### config.mk
export PLATFORM = asap7
export DESIGN_NAME = gpio_in_debounce
export DESIGN_NICKNAME = d
export VERILOG_FILES = /design/src/rtl/gpio_in_debounce.sv
export SDC_FILE = /design/constraint.sdc
export NUM_CORES = 1
export LEC_CHECK = 0
export ABC_CLOCK_PERIOD_IN_PS = 150
export BUFFER_PORTS_ARGS = -buffer_cell BUFx2_ASAP7_75t_R
export CAP_MARGIN = 20
export CORE_MARGIN = 2.5
export CORE_UTILIZATION = 50
export CORNER = TC
export CTS_CLUSTER_SIZE = 10
export DETAILED_ROUTE_END_ITERATION = 10
export GPL_TIMING_DRIVEN = 0
export PLACE_DENSITY = 0.78
export REMOVE_ABC_BUFFERS = 1
export SLEW_MARGIN = 20
export SYNTH_ARGS = -nofsm -noshare
export SYNTH_HDL_FRONTEND = slang
export SYNTH_SLANG_ARGS = --single-unit
### constraint.sdc
# times in ps, capacitances in fF
create_clock -name CLK -period 150 [get_ports CLK]
set_input_delay 15 -clock CLK [delete_from_list [all_inputs] [get_ports CLK]]
set_output_delay 15 -clock CLK [all_outputs]
set_load 1 [all_outputs]
### src/rtl/gpio_in_debounce.sv
// Memory-mapped GPIO input port: 2-FF sync, per-bit debounce,
// sticky rising-edge flags with mask and level IRQ.
module gpio_in_debounce #(
  parameter int N_IN            = 10,
  parameter int DEBOUNCE_CYCLES = 4
) (
  input  logic            CLK,
  input  logic            RESET_N,
  input  logic [N_IN-1:0] pin_in,
  input  logic [1:0]      sel,
  input  logic            rd_ena,
  input  logic            wr_ena,
  input  logic [31:0]     wdata,
  output logic [31:0]     rdata,
  output logic            irq
);

  localparam int CW = $clog2(DEBOUNCE_CYCLES);
  localparam logic [CW-1:0] CMAX = CW'(DEBOUNCE_CYCLES - 1);

  logic [N_IN-1:0] sync1;
  logic [N_IN-1:0] sync_q;
  logic [N_IN-1:0] level_q;
  logic [N_IN-1:0] level_d;
  logic [N_IN-1:0] edge_q;
  logic [N_IN-1:0] mask_q;
  logic [N_IN-1:0] rise;
  logic [N_IN-1:0] clr;
  logic [CW-1:0]   cnt_q [N_IN];
  logic [CW-1:0]   cnt_d [N_IN];
  logic            ev_sel;

  // Count saturates at CMAX; the level commits instead of wrapping.
  always_comb begin
    for (int i = 0; i < N_IN; i++) begin
      level_d[i] = level_q[i];
      cnt_d[i]   = '0;
      if (sync_q[i] != level_q[i]) begin
        if (cnt_q[i] == CMAX) begin
          level_d[i] = sync_q[i];
        end else begin
          cnt_d[i] = cnt_q[i] + 1'b1;
        end
      end
    end
  end

  assign rise   = level_d & ~level_q;
  assign ev_sel = (sel == 2'd1);

  always_comb begin
    clr = '0;
    if (rd_ena && ev_sel) begin
      clr = '1;
    end
    if (wr_ena && ev_sel) begin
      clr = clr | wdata[N_IN-1:0];
    end
  end

  always_ff @(posedge CLK) begin
    if (!RESET_N) begin
      sync1   <= '0;
      sync_q  <= '0;
      level_q <= '0;
      edge_q  <= '0;
      mask_q  <= '0;
      for (int i = 0; i < N_IN; i++) begin
        cnt_q[i] <= '0;
      end
    end else begin
      sync1   <= pin_in;
      sync_q  <= sync1;
      level_q <= level_d;
      // A new rising edge outranks a clear on the same bit.
      edge_q  <= (edge_q & ~clr) | rise;
      if (wr_ena && sel == 2'd2) begin
        mask_q <= wdata[N_IN-1:0];
      end
      for (int i = 0; i < N_IN; i++) begin
        cnt_q[i] <= cnt_d[i];
      end
    end
  end

  always_comb begin
    rdata = '0;
    if (RESET_N) begin
      unique case (1'b1)
        sel == 2'd0: rdata[N_IN-1:0] = level_q;
        sel == 2'd1: rdata[N_IN-1:0] = edge_q;
        sel == 2'd2: rdata[N_IN-1:0] = mask_q;
        default:     rdata = '0;
      endcase
    end
  end

  assign irq = RESET_N & (|(edge_q & mask_q));

endmodule

==> impl_metrics.py, run 1 <==
metrics = {
    "die": {
        "die_y_um": 14.70,
        "ios": 81,
        "core_area_um2": 90.83,
        "die_area_um2": 216.2,
        "initial_utilization_pct": 51.83,
        "rows": 35,
        "fp.dieW_um": 14.70,
    },
    "synthesis": {
        "syn_inst": 351,
        "synthArstFlopShare_pct": 0,
        "syn_avg_cell_area_um2": 0.1341,
        "ys_ff_latch": 70,
        "syn-cell-area_um2": 47.08,
        "synth.distinct_cells": 26,
        "synth.yosys.seq_area_share_pct": 43.36,
        "ys_warn_count": 1,
        "synth_ff_type": "DFFHQNx1",
    },
    "critical_path": {
        "crit_fanout": 3,
        "path_cells": "OAI22x1 -> OR5x1 -> AND2x2 -> BUFx3",
        "slowest_delay_ps": 69,
        "r2r_cells": 3,
        "slowest_stage": "DFFHQNx1",
        "worstPathArrival_ps": 240,
        "startpoint_type": "flip-flop",
        "rrSetupSlack_ps": -4,
        "worstReg2RegStart": "cnt_q[0][0]",
        "required_ps": 135,
        "cp-end-kind": "output port",
        "crit_buf_inv": 1,
        "reg2reg_to": "edge_q[0]",
        "critPathTopFamily": "simple AND/OR/NAND/NOR gates",
        "path_class": "flip-flop to output port",
    },
    "final_layout": {
        "diodes": 0,
        "final_cell_mix": "73 x BUFx2, 70 x DFFHQNx1, 43 x INVx1",
        "nets": 480,
        "utilization_pct": 60.50,
        "finalInstanceArea_um2": 54.95,
        "drive_gt1_share_pct": 41.24,
        "area_delta_synth_final_pct": 16.72,
        "final_cells": 504,
        "layout_commonest_cell": "BUFx2",
    },
    "power": {
        "switchingPower_mw": 0.2485,
        "p_int_mw": 0.7594,
        "pwr-share-clk_pct": 31.7,
        "power_density_nw_per_um2": 18340,
        "ir_worst_vdd_v": 0.005727,
        "p_total_mw": 1.008,
        "power_frac_seq_pct": 57.0,
        "swShare_pct": 24.65,
        "p_leak_nw": 48.64,
        "combPwrFrac_pct": 11.4,
    },
    "placed_design": {
        "dpl.hpwl_um": 597.7,
        "gp_congestion": 0.5284,
        "dpl_worst_slack_ps": -121.1,
        "dpl_cell_area_um2": 49.28,
        "port_buffers": 36,
        "dp_cells": 438,
    },
    "detailed_routing": {
        "wl_per_cell_um": 1.748,
        "drt_first_pass_iters": 4,
        "drc_errors": 0,
        "routed_wl_um": 881,
        "avgViaCountPerCell": 6.288,
        "num_vias": 3169,
        "drtIter0Drc": 83,
        "antenna_left": 0,
    },
    "clocking": {
        "cts_made_buffers": 9,
        "clkSlewWorstSetupHoldPaths_ps": 33,
        "cts_tree": "done",
        "clock_sinks": 70,
        "clk_latency_ps": 63,
        "clock_path_buffers": 2,
        "cts-root-buf": "BUFx2",
        "htreeDepth": 3,
    },
    "status": {
        "violations": "negative setup slack",
        "status": "complete, but fails checks",
    },
    "sta": {
        "period_share_pct": 169.9,
        "setup_slack_ps": -104.8,
        "setup_violations": 38,
        "worstMarginPinSlew_ps": 164.3,
        "period_needed_ps": 254.8,
        "drv_slew": 0,
        "skew_ps": 5.777,
        "hold_viol": 0,
        "max-slew-margin-rel_pct": 48.67,
        "rsz0062_at_grt": "true",
        "fmax_ghz": 3.924,
    },
    "hold_path": {
        "hold_depth": 4,
        "hp-class": "primary input to flip-flop",
        "hold_start": "wr_ena",
        "hold_end": "edge_q[6]",
    },
    "global_route": {
        "grt_pass1_wl_um": 1381,
        "grt_start_max_net_pins": 66,
        "track_usage_pct": 4.937,
        "gr-total-overflow": 0,
        "grt_pass1_vias": 2948,
    },
    "run": {
        "cap_violations": 0,
    },
}
==> through the flow <==
stage / TNS (ps) / hold WS [ps]
2_1_floorplan: -6.132 / 16.85
3_3_place_gp: -5794 / 37.61
3_5_place_dp: -5787 / 37.78
4_1_cts: -1034 / 0.1553
5_1_grt: -1287 / 3.282
6_report: -1085 / 8.862
==> cell type report <==
class                           count  area [um^2]
Tie cell                           22       0.9623
Timing Repair Buffer               89        6.911
Fill cell                         483        35.88
Tap cell                           70        2.041
Sequential cell                    70        20.41
Inverter                           47        2.216
Multi-Input combinational cell    193        21.11
Clock buffer                       13        1.298
==> cells in the mapped netlist, types with 5 or more instances <==
cell / n / share of area [%]
AND2x2: 11 / 2.0
INVx1: 43 / 4.0
DFFHQNx1: 70 / 43
AO32x1: 6 / 1.5
OA21x2: 10 / 2.2
AOI21x1: 8 / 2.0
OA211x2: 26 / 6.4
OR4x1: 20 / 4.3
AND3x1: 37 / 6.9
BUFx2: 36 / 5.6
NAND2x1: 16 / 3.0
XOR2x2: 20 / 6.8
OAI22x1: 5 / 1.5
NOR2x1: 16 / 3.0
==> worst min-delay path: cells and delay by family <==
kind | cells | cell delay, ps
AOI/OAI and AO/OA | 3 | 53
buffers and inverters | 1 | 21
==> logic make-up after synthesis <==
family,count (synthesis),synth area share (%)
other cells,1,0.09291
flops,70,43.36
buf+inv,87,11.74
compound gates,68,17.81
simple gates,105,20.19
xor+xnor,20,6.813
==> registers in the layout, indices dropped and copies added, names as in the netlist <==
register  cells
mask_q       10
cnt_q        20
sync_q       10
sync1        10
level_q      10
edge_q       10
==> per-layer routing <==
layer | vias to the layer above | GRT usage [%] | wire length [um] | share of wire, %
M1 | 1305 | - | - | -
M2 | 1689 | 10.32 | 340 | 39
M3 | 129 | 9.171 | 423 | 48
M4 | 46 | 2.271 | 59 | 6.7
M5 | 0 | 2.501 | 58 | 6.6
M6 | 0 | 0 | 0 | 0
M7 | - | 0 | 0 | 0
==> power by group through the flow <==
stage                     combinational, mW  sequential [mW]  clock [mW]
after floorplan                      0.0547            0.597           0
after global placement               0.0901            0.598           0
after detailed placement             0.0908            0.598           0
after CTS                             0.108            0.574       0.323
after global routing                  0.122            0.575       0.340
final                                 0.115            0.574       0.319
==> what timing repair did <==
item | 4_1_cts | 5_1_grt
hold buffers | 34 | 7
setup endpoints to repair | 45 | 48
gates resized for setup | 18 | 2
setup buffers | 5 | 7
endpoints found under the hold margin | 14 | 9
pin swaps | 39 | 19
==> worst max-delay path by stage <==
| stage | from | to | slack [ps] | cells past startpoint |
|---|---|---|---|---|
| global placement | RESET_N | edge_q[8] | -121 | 3 |
| floorplan | mask_q[8] | irq | -6 | 3 |
| finish | edge_q[9] | irq | -105 | 4 |
| detailed placement | RESET_N | edge_q[8] | -121 | 3 |
| CTS | mask_q[5] | irq | -107 | 4 |
| global route | mask_q[8] | rdata[8] | -117 | 5 |
(Power assumes the default switching activity.)
==> run 2, diff against run 1 <==
--- a/config.mk
+++ b/config.mk
@@ -14,7 +14,7 @@
 export CTS_CLUSTER_SIZE = 10
 export DETAILED_ROUTE_END_ITERATION = 10
 export GPL_TIMING_DRIVEN = 0
-export PLACE_DENSITY = 0.78
+export PLACE_DENSITY_LB_ADDON = 0.2
 export REMOVE_ABC_BUFFERS = 1
 export SLEW_MARGIN = 20
 export SYNTH_ARGS = -nofsm -noshare
==> run 2 against run 1 <==
  * The flow still finishes with violations (negative setup slack)
  * Setup slack better by 2.4 ps
  * Design area up 1.6%
  * Utilization up 0.95 points
  * Cell count up 1.2%
  * Fmax up 0.96%
  * Hold slack worse by 4.0 ps
  * Flip-flop and latch count unchanged
  * Die area unchanged
  * Via count down 0.19%
  * Combinational power about the same
  * Sequential share of layout area down 0.57 points
  * Highest routed layer unchanged
==> impl_metrics.py, run 2 (same netlist as run 1, synthesis figures left out) <==
metrics = {
    "sta": {
        "hold_viol": 0,
        "drv_slew": 0,
        "setup_violations": 23,
        "skew_ps": 5.773,
        "finalSetupTns_ps": -1023,
        "setup_slack_ps": -102.4,
        "period_share_pct": 168.3,
        "rsz0062_at_grt": "true",
        "max-slew-margin-rel_pct": 48.47,
        "fmax_ghz": 3.962,
        "hold_ws_ps": 4.878,
        "worstMarginPinSlew_ps": 164.9,
        "period_needed_ps": 252.4,
    },
    "die": {
        "rows": 35,
        "die_y_um": 14.70,
        "fp.dieW_um": 14.70,
        "ios": 81,
        "initial_utilization_pct": 51.83,
        "die_area_um2": 216.2,
        "core_area_um2": 90.83,
    },
    "clocking": {
        "cts_tree": "done",
        "cts-root-buf": "BUFx2",
        "cts_made_buffers": 9,
        "clock_path_buffers": 2,
        "clkSlewWorstSetupHoldPaths_ps": 33,
        "clock_sinks": 70,
        "clk_latency_ps": 64,
        "htreeDepth": 3,
    },
    "detailed_routing": {
        "drc_errors": 0,
        "antenna_left": 0,
        "wl_per_cell_um": 1.751,
        "avgViaCountPerCell": 6.202,
        "dr_wl_m4_um": 69,
        "wl_m2_um": 329,
        "num_vias": 3163,
        "drt_first_pass_iters": 4,
        "m3_length_um": 433,
        "routed_wl_um": 893,
        "drtIter0Drc": 97,
    },
    "critical_path": {
        "required_ps": 135,
        "r2r_cells": 3,
        "startpoint_type": "flip-flop",
        "worstReg2RegStart": "cnt_q[5][0]",
        "reg2reg_to": "cnt_q[5][1]",
        "rrSetupSlack_ps": -6,
        "path_class": "flip-flop to output port",
        "cp-end-kind": "output port",
        "worstPathArrival_ps": 237,
        "crit_fanout": 3,
    },
    "final_layout": {
        "diodes": 0,
        "final_cell_mix": "76 x BUFx2, 70 x DFFHQNx1, 43 x INVx1",
        "largest_register_ffs": 20,
        "nets": 483,
        "utilization_pct": 61.44,
        "drive_gt1_share_pct": 42.05,
        "layout_commonest_cell": "BUFx2",
        "regMostFlops": "cnt_q",
        "final_cells": 510,
        "area_delta_synth_final_pct": 18.55,
    },
    "global_route": {
        "gr-total-overflow": 0,
        "grt_pass1_wl_um": 1402,
        "grt_pass1_vias": 2966,
        "grt_start_max_net_pins": 66,
        "track_usage_pct": 5.036,
    },
    "status": {
        "status": "complete, but fails checks",
        "violations": "negative setup slack",
    },
    "power": {
        "ir_worst_vdd_v": 0.007678,
        "p_leak_nw": 49.95,
        "power_density_nw_per_um2": 19940,
        "p_total_mw": 1.113,
    },
    "hold_path": {
        "hold_start": "wdata[5]",
        "hp-class": "primary input to flip-flop",
        "hold_depth": 3,
        "hold_end": "mask_q[5]",
    },
    "placed_design": {
        "gp_congestion": 0.5267,
        "dpl.hpwl_um": 598.2,
        "port_buffers": 36,
        "dp_cells": 438,
    },
    "run": {
        "cap_violations": 0,
    },
}
-- run 2: cell types whose count changed in the layout (fill, tap and decap cells not counted) --
cell,change
BUFx24,+1
BUFx4f,-1
BUFx3,+3
BUFx2,+3
BUFx6f,-1
BUFx10,+1
-- run 2: report_power, final --
part / internal [mW] / leakage (nW) / switching [mW]
clock network: 0.234 / 2.52 / 0.189
logic: 0.0589 / 31.9 / 0.0567
registers: 0.561 / 15.5 / 0.0126
total: 0.854 / 49.9 / 0.259
-- run 2: layer usage --
layer	global-route usage, %	share of wire [%]	up-vias
M7	0	0	-
M6	0	0	0
M5	2.558	6.7	0
M4	2.179	7.7	46
M3	9.966	48	151
M2	9.930	37	1652
M1	-	-	1314
-- run 2: how the worst max path moves through the flow --
stage	from	endpoint	slack, ps	cells after the start
floorplan	mask_q[8]	irq	-6	3
global placement	RESET_N	level_q[9]	-122	3
detailed placement	RESET_N	level_q[8]	-122	3
CTS	mask_q[8]	irq	-104	4
global route	mask_q[8]	irq	-114	4
finish	mask_q[8]	irq	-102	4
-- run 2: worst max-delay path, stage by stage (launching register included) --
cell      delay (ps)
DFFHQNx1          69
OAI22x1           18
OR5x1             47
AND2x2            21
BUFx3             19
-- run 2: stage by stage --
stage          area, um^2  worst slack (ps)
6_report            55.81            -102.4
3_5_place_dp        49.28            -122.1
2_1_floorplan       44.61            -6.132
3_3_place_gp        49.28            -121.8
5_1_grt             55.81            -113.6
4_1_cts             54.75            -104.1
-- run 2: timing repair --
action | in CTS | in global routing
hold buffers | 36 | 6
endpoints found under the hold margin | 16 | 7
setup endpoints to repair | 47 | 43
gates resized for setup | 18 | 1
pin swaps | 37 | 23
setup buffers | 7 | 7
cloned | 0 | 0
-- run 2: layout make-up --
type	instances	area, um^2
Clock buffer	16	1.968
Tap cell	70	2.041
Sequential cell	70	20.41
Inverter	47	2.216
Fill cell	519	35.02
Timing Repair Buffer	92	7.100
Tie cell	22	0.9623
Multi-Input combinational cell	193	21.11
==> run 3, diff against run 2 <==
--- a/config.mk
+++ b/config.mk
@@ -15,7 +15,6 @@
 export DETAILED_ROUTE_END_ITERATION = 10
 export GPL_TIMING_DRIVEN = 0
 export PLACE_DENSITY_LB_ADDON = 0.2
-export REMOVE_ABC_BUFFERS = 1
 export SLEW_MARGIN = 20
 export SYNTH_ARGS = -nofsm -noshare
 export SYNTH_HDL_FRONTEND = slang
==> run 3 against run 2 <==
  * The run still ends with negative setup slack unresolved
  * Clock skew decreased by 0.050 ps
  * Cell count up 8.8%
  * Sequential share of layout area down 2.3 points
  * Setup slack got worse by 3.0 ps
  * Utilization increased by 4.2 points
  * Hold slack better by 7.1 ps
  * Critical endpoint unchanged
  * Largest cell class unchanged
  * Largest power group unchanged
==> impl_metrics.py, run 3 (same netlist as run 1, synthesis figures left out) <==
metrics = {
    "status": {
        "status": "complete, but fails checks",
        "violations": "negative setup slack",
    },
    "clocking": {
        "cts_made_buffers": 9,
        "clock_sinks": 70,
        "cts_tree": "done",
        "cts-root-buf": "BUFx2",
        "htreeDepth": 3,
        "clk_latency_ps": 64,
        "clkSlewWorstSetupHoldPaths_ps": 38,
        "clock_path_buffers": 2,
    },
    "detailed_routing": {
        "avgViaCountPerCell": 6.169,
        "drc_errors": 0,
        "antenna_left": 0,
        "drtIter0Drc": 83,
        "routed_wl_um": 1012,
        "drt_first_pass_iters": 4,
        "wl_per_cell_um": 1.823,
        "num_vias": 3424,
    },
    "critical_path": {
        "r2r_cells": 3,
        "worstPathArrival_ps": 240,
        "startpoint_type": "flip-flop",
        "slowest_stage": "DFFHQNx1",
        "crit_start": "mask_q[5]",
        "path_class": "flip-flop to output port",
        "cp-end-kind": "output port",
        "worstReg2RegStart": "level_q[6]",
        "slowest_delay_ps": 71,
        "required_ps": 135,
        "path_cells": "OAI22x1 -> OR5x1 -> AND2x2 -> BUFx3",
        "crit_fanout": 3,
    },
    "hold_path": {
        "hp-class": "primary input to flip-flop",
        "hold_depth": 3,
        "hold_start": "sel[0]",
    },
    "placed_design": {
        "gp_congestion": 0.5752,
        "dpl.hpwl_um": 731,
        "port_buffers": 36,
        "dpl_worst_slack_ps": -46.86,
    },
    "sta": {
        "rsz0062_at_grt": "true",
        "max-slew-margin-rel_pct": 80.15,
        "worstMarginPinSlew_ps": 63.53,
        "hold_ws_ps": 11.99,
        "hold_viol": 0,
        "setup_slack_ps": -105.4,
        "drv_slew": 0,
        "period_needed_ps": 255.4,
        "skew_ps": 5.723,
        "period_share_pct": 170.3,
        "fmax_ghz": 3.915,
        "finalSetupTns_ps": -1084,
        "setup_violations": 27,
    },
    "global_route": {
        "grt_use_m3_pct": 11.08,
        "track_usage_pct": 5.790,
        "grt_start_max_net_pins": 13,
        "m2_usage_pct": 12.42,
        "busiest_layer": "M2",
        "grt_pass1_wl_um": 1582,
        "grt_pass1_vias": 3257,
        "grt_use_m4_pct": 2.290,
        "gr-total-overflow": 0,
    },
    "die": {
        "rows": 35,
        "fp.dieW_um": 14.70,
        "die_y_um": 14.70,
        "core_area_um2": 90.83,
        "die_area_um2": 216.2,
        "ios": 81,
        "initial_utilization_pct": 51.83,
    },
    "final_layout": {
        "final_cell_mix": "117 x BUFx2, 70 x DFFHQNx1, 37 x INVx1, 37 x AND3x1, 27 x BUFx3",
        "layout_commonest_cell": "BUFx2",
        "nets": 528,
        "multi_input_area_um2": 21.10,
        "layout.area.seq_um2": 20.41,
        "regMostFlops": "cnt_q",
        "largest_register_ffs": 20,
        "drive_gt1_share_pct": 48.45,
        "num-fill-cells": 505,
        "diodes": 0,
        "area_delta_synth_final_pct": 26.60,
    },
    "run": {
        "cap_violations": 0,
    },
    "power": {
        "power_density_nw_per_um2": 19280,
        "p_leak_nw": 55.82,
        "p_total_mw": 1.149,
        "ir_worst_vdd_v": 0.01031,
    },
}
## run 3: cell types whose count changed in the layout (fill, tap and decap cells not counted), moves of 2 or more
cell     before  now
BUFx12f       0    2
INVx1        43   37
INVx3         2    5
BUFx2        76  117
BUFx10        3    1
INVx2         0    8
## run 3: where the power goes
group	internal, mW	switching [mW]	leakage (nW)
registers	0.561	0.0127	15.5
logic	0.0748	0.0637	37.7
clock network	0.234	0.203	2.65
total	0.870	0.279	55.8
## run 3: cell type report
| type | instances | area share [%] |
|---|---|---|
| inverter | 47 | 3.743 |
| sequential | 70 | 34.25 |
| tap | 70 | 3.425 |
| clock buffer | 13 | 3.033 |
| tie | 22 | 1.614 |
| timing repair buffer | 97 | 12.50 |
| clock inverter | 3 | 0.3669 |
| buffer | 40 | 5.675 |
| multi-input combinational | 193 | 35.40 |
## run 3: critical path: cells and delay by family, from the launching register on
kind | cells | cell delay [ps]
buffers and inverters | 1 | 18
flip-flops | 1 | 71
AO/OA/AOI/OAI | 1 | 17
AND/OR/NAND/NOR | 2 | 69
## run 3: worst paths after layout
path,slack [ps],endpoint
max,-105,irq
min,12,mask_q[3]
max reg2reg,-9,cnt_q[6][0]
min reg2reg,43,sync_q[4]
## run 3: repair_timing
action	CTS	global route
pin swaps	27	22
endpoints found under the hold margin	32	2
hold buffers	44	2
cloned	0	0
setup buffers	8	8
setup endpoints to repair	21	36
resized for setup	16	1
## run 3: per-stage QoR
stage	util (%)	instances	area [um^2]
floorplan	-	372	48.00
global placement	57.98	478	52.66
detailed placement	57.98	478	52.66
CTS	64.77	546	58.83
global route	65.62	555	59.60
finish	65.62	555	59.60
## run 3: layer usage
layer / wire [um] / vias up
M1: - / 1404
M2: 389 / 1794
M3: 465 / 182
M4: 103 / 44
M5: 54 / 0
M6: 0 / 0
M7: 0 / -
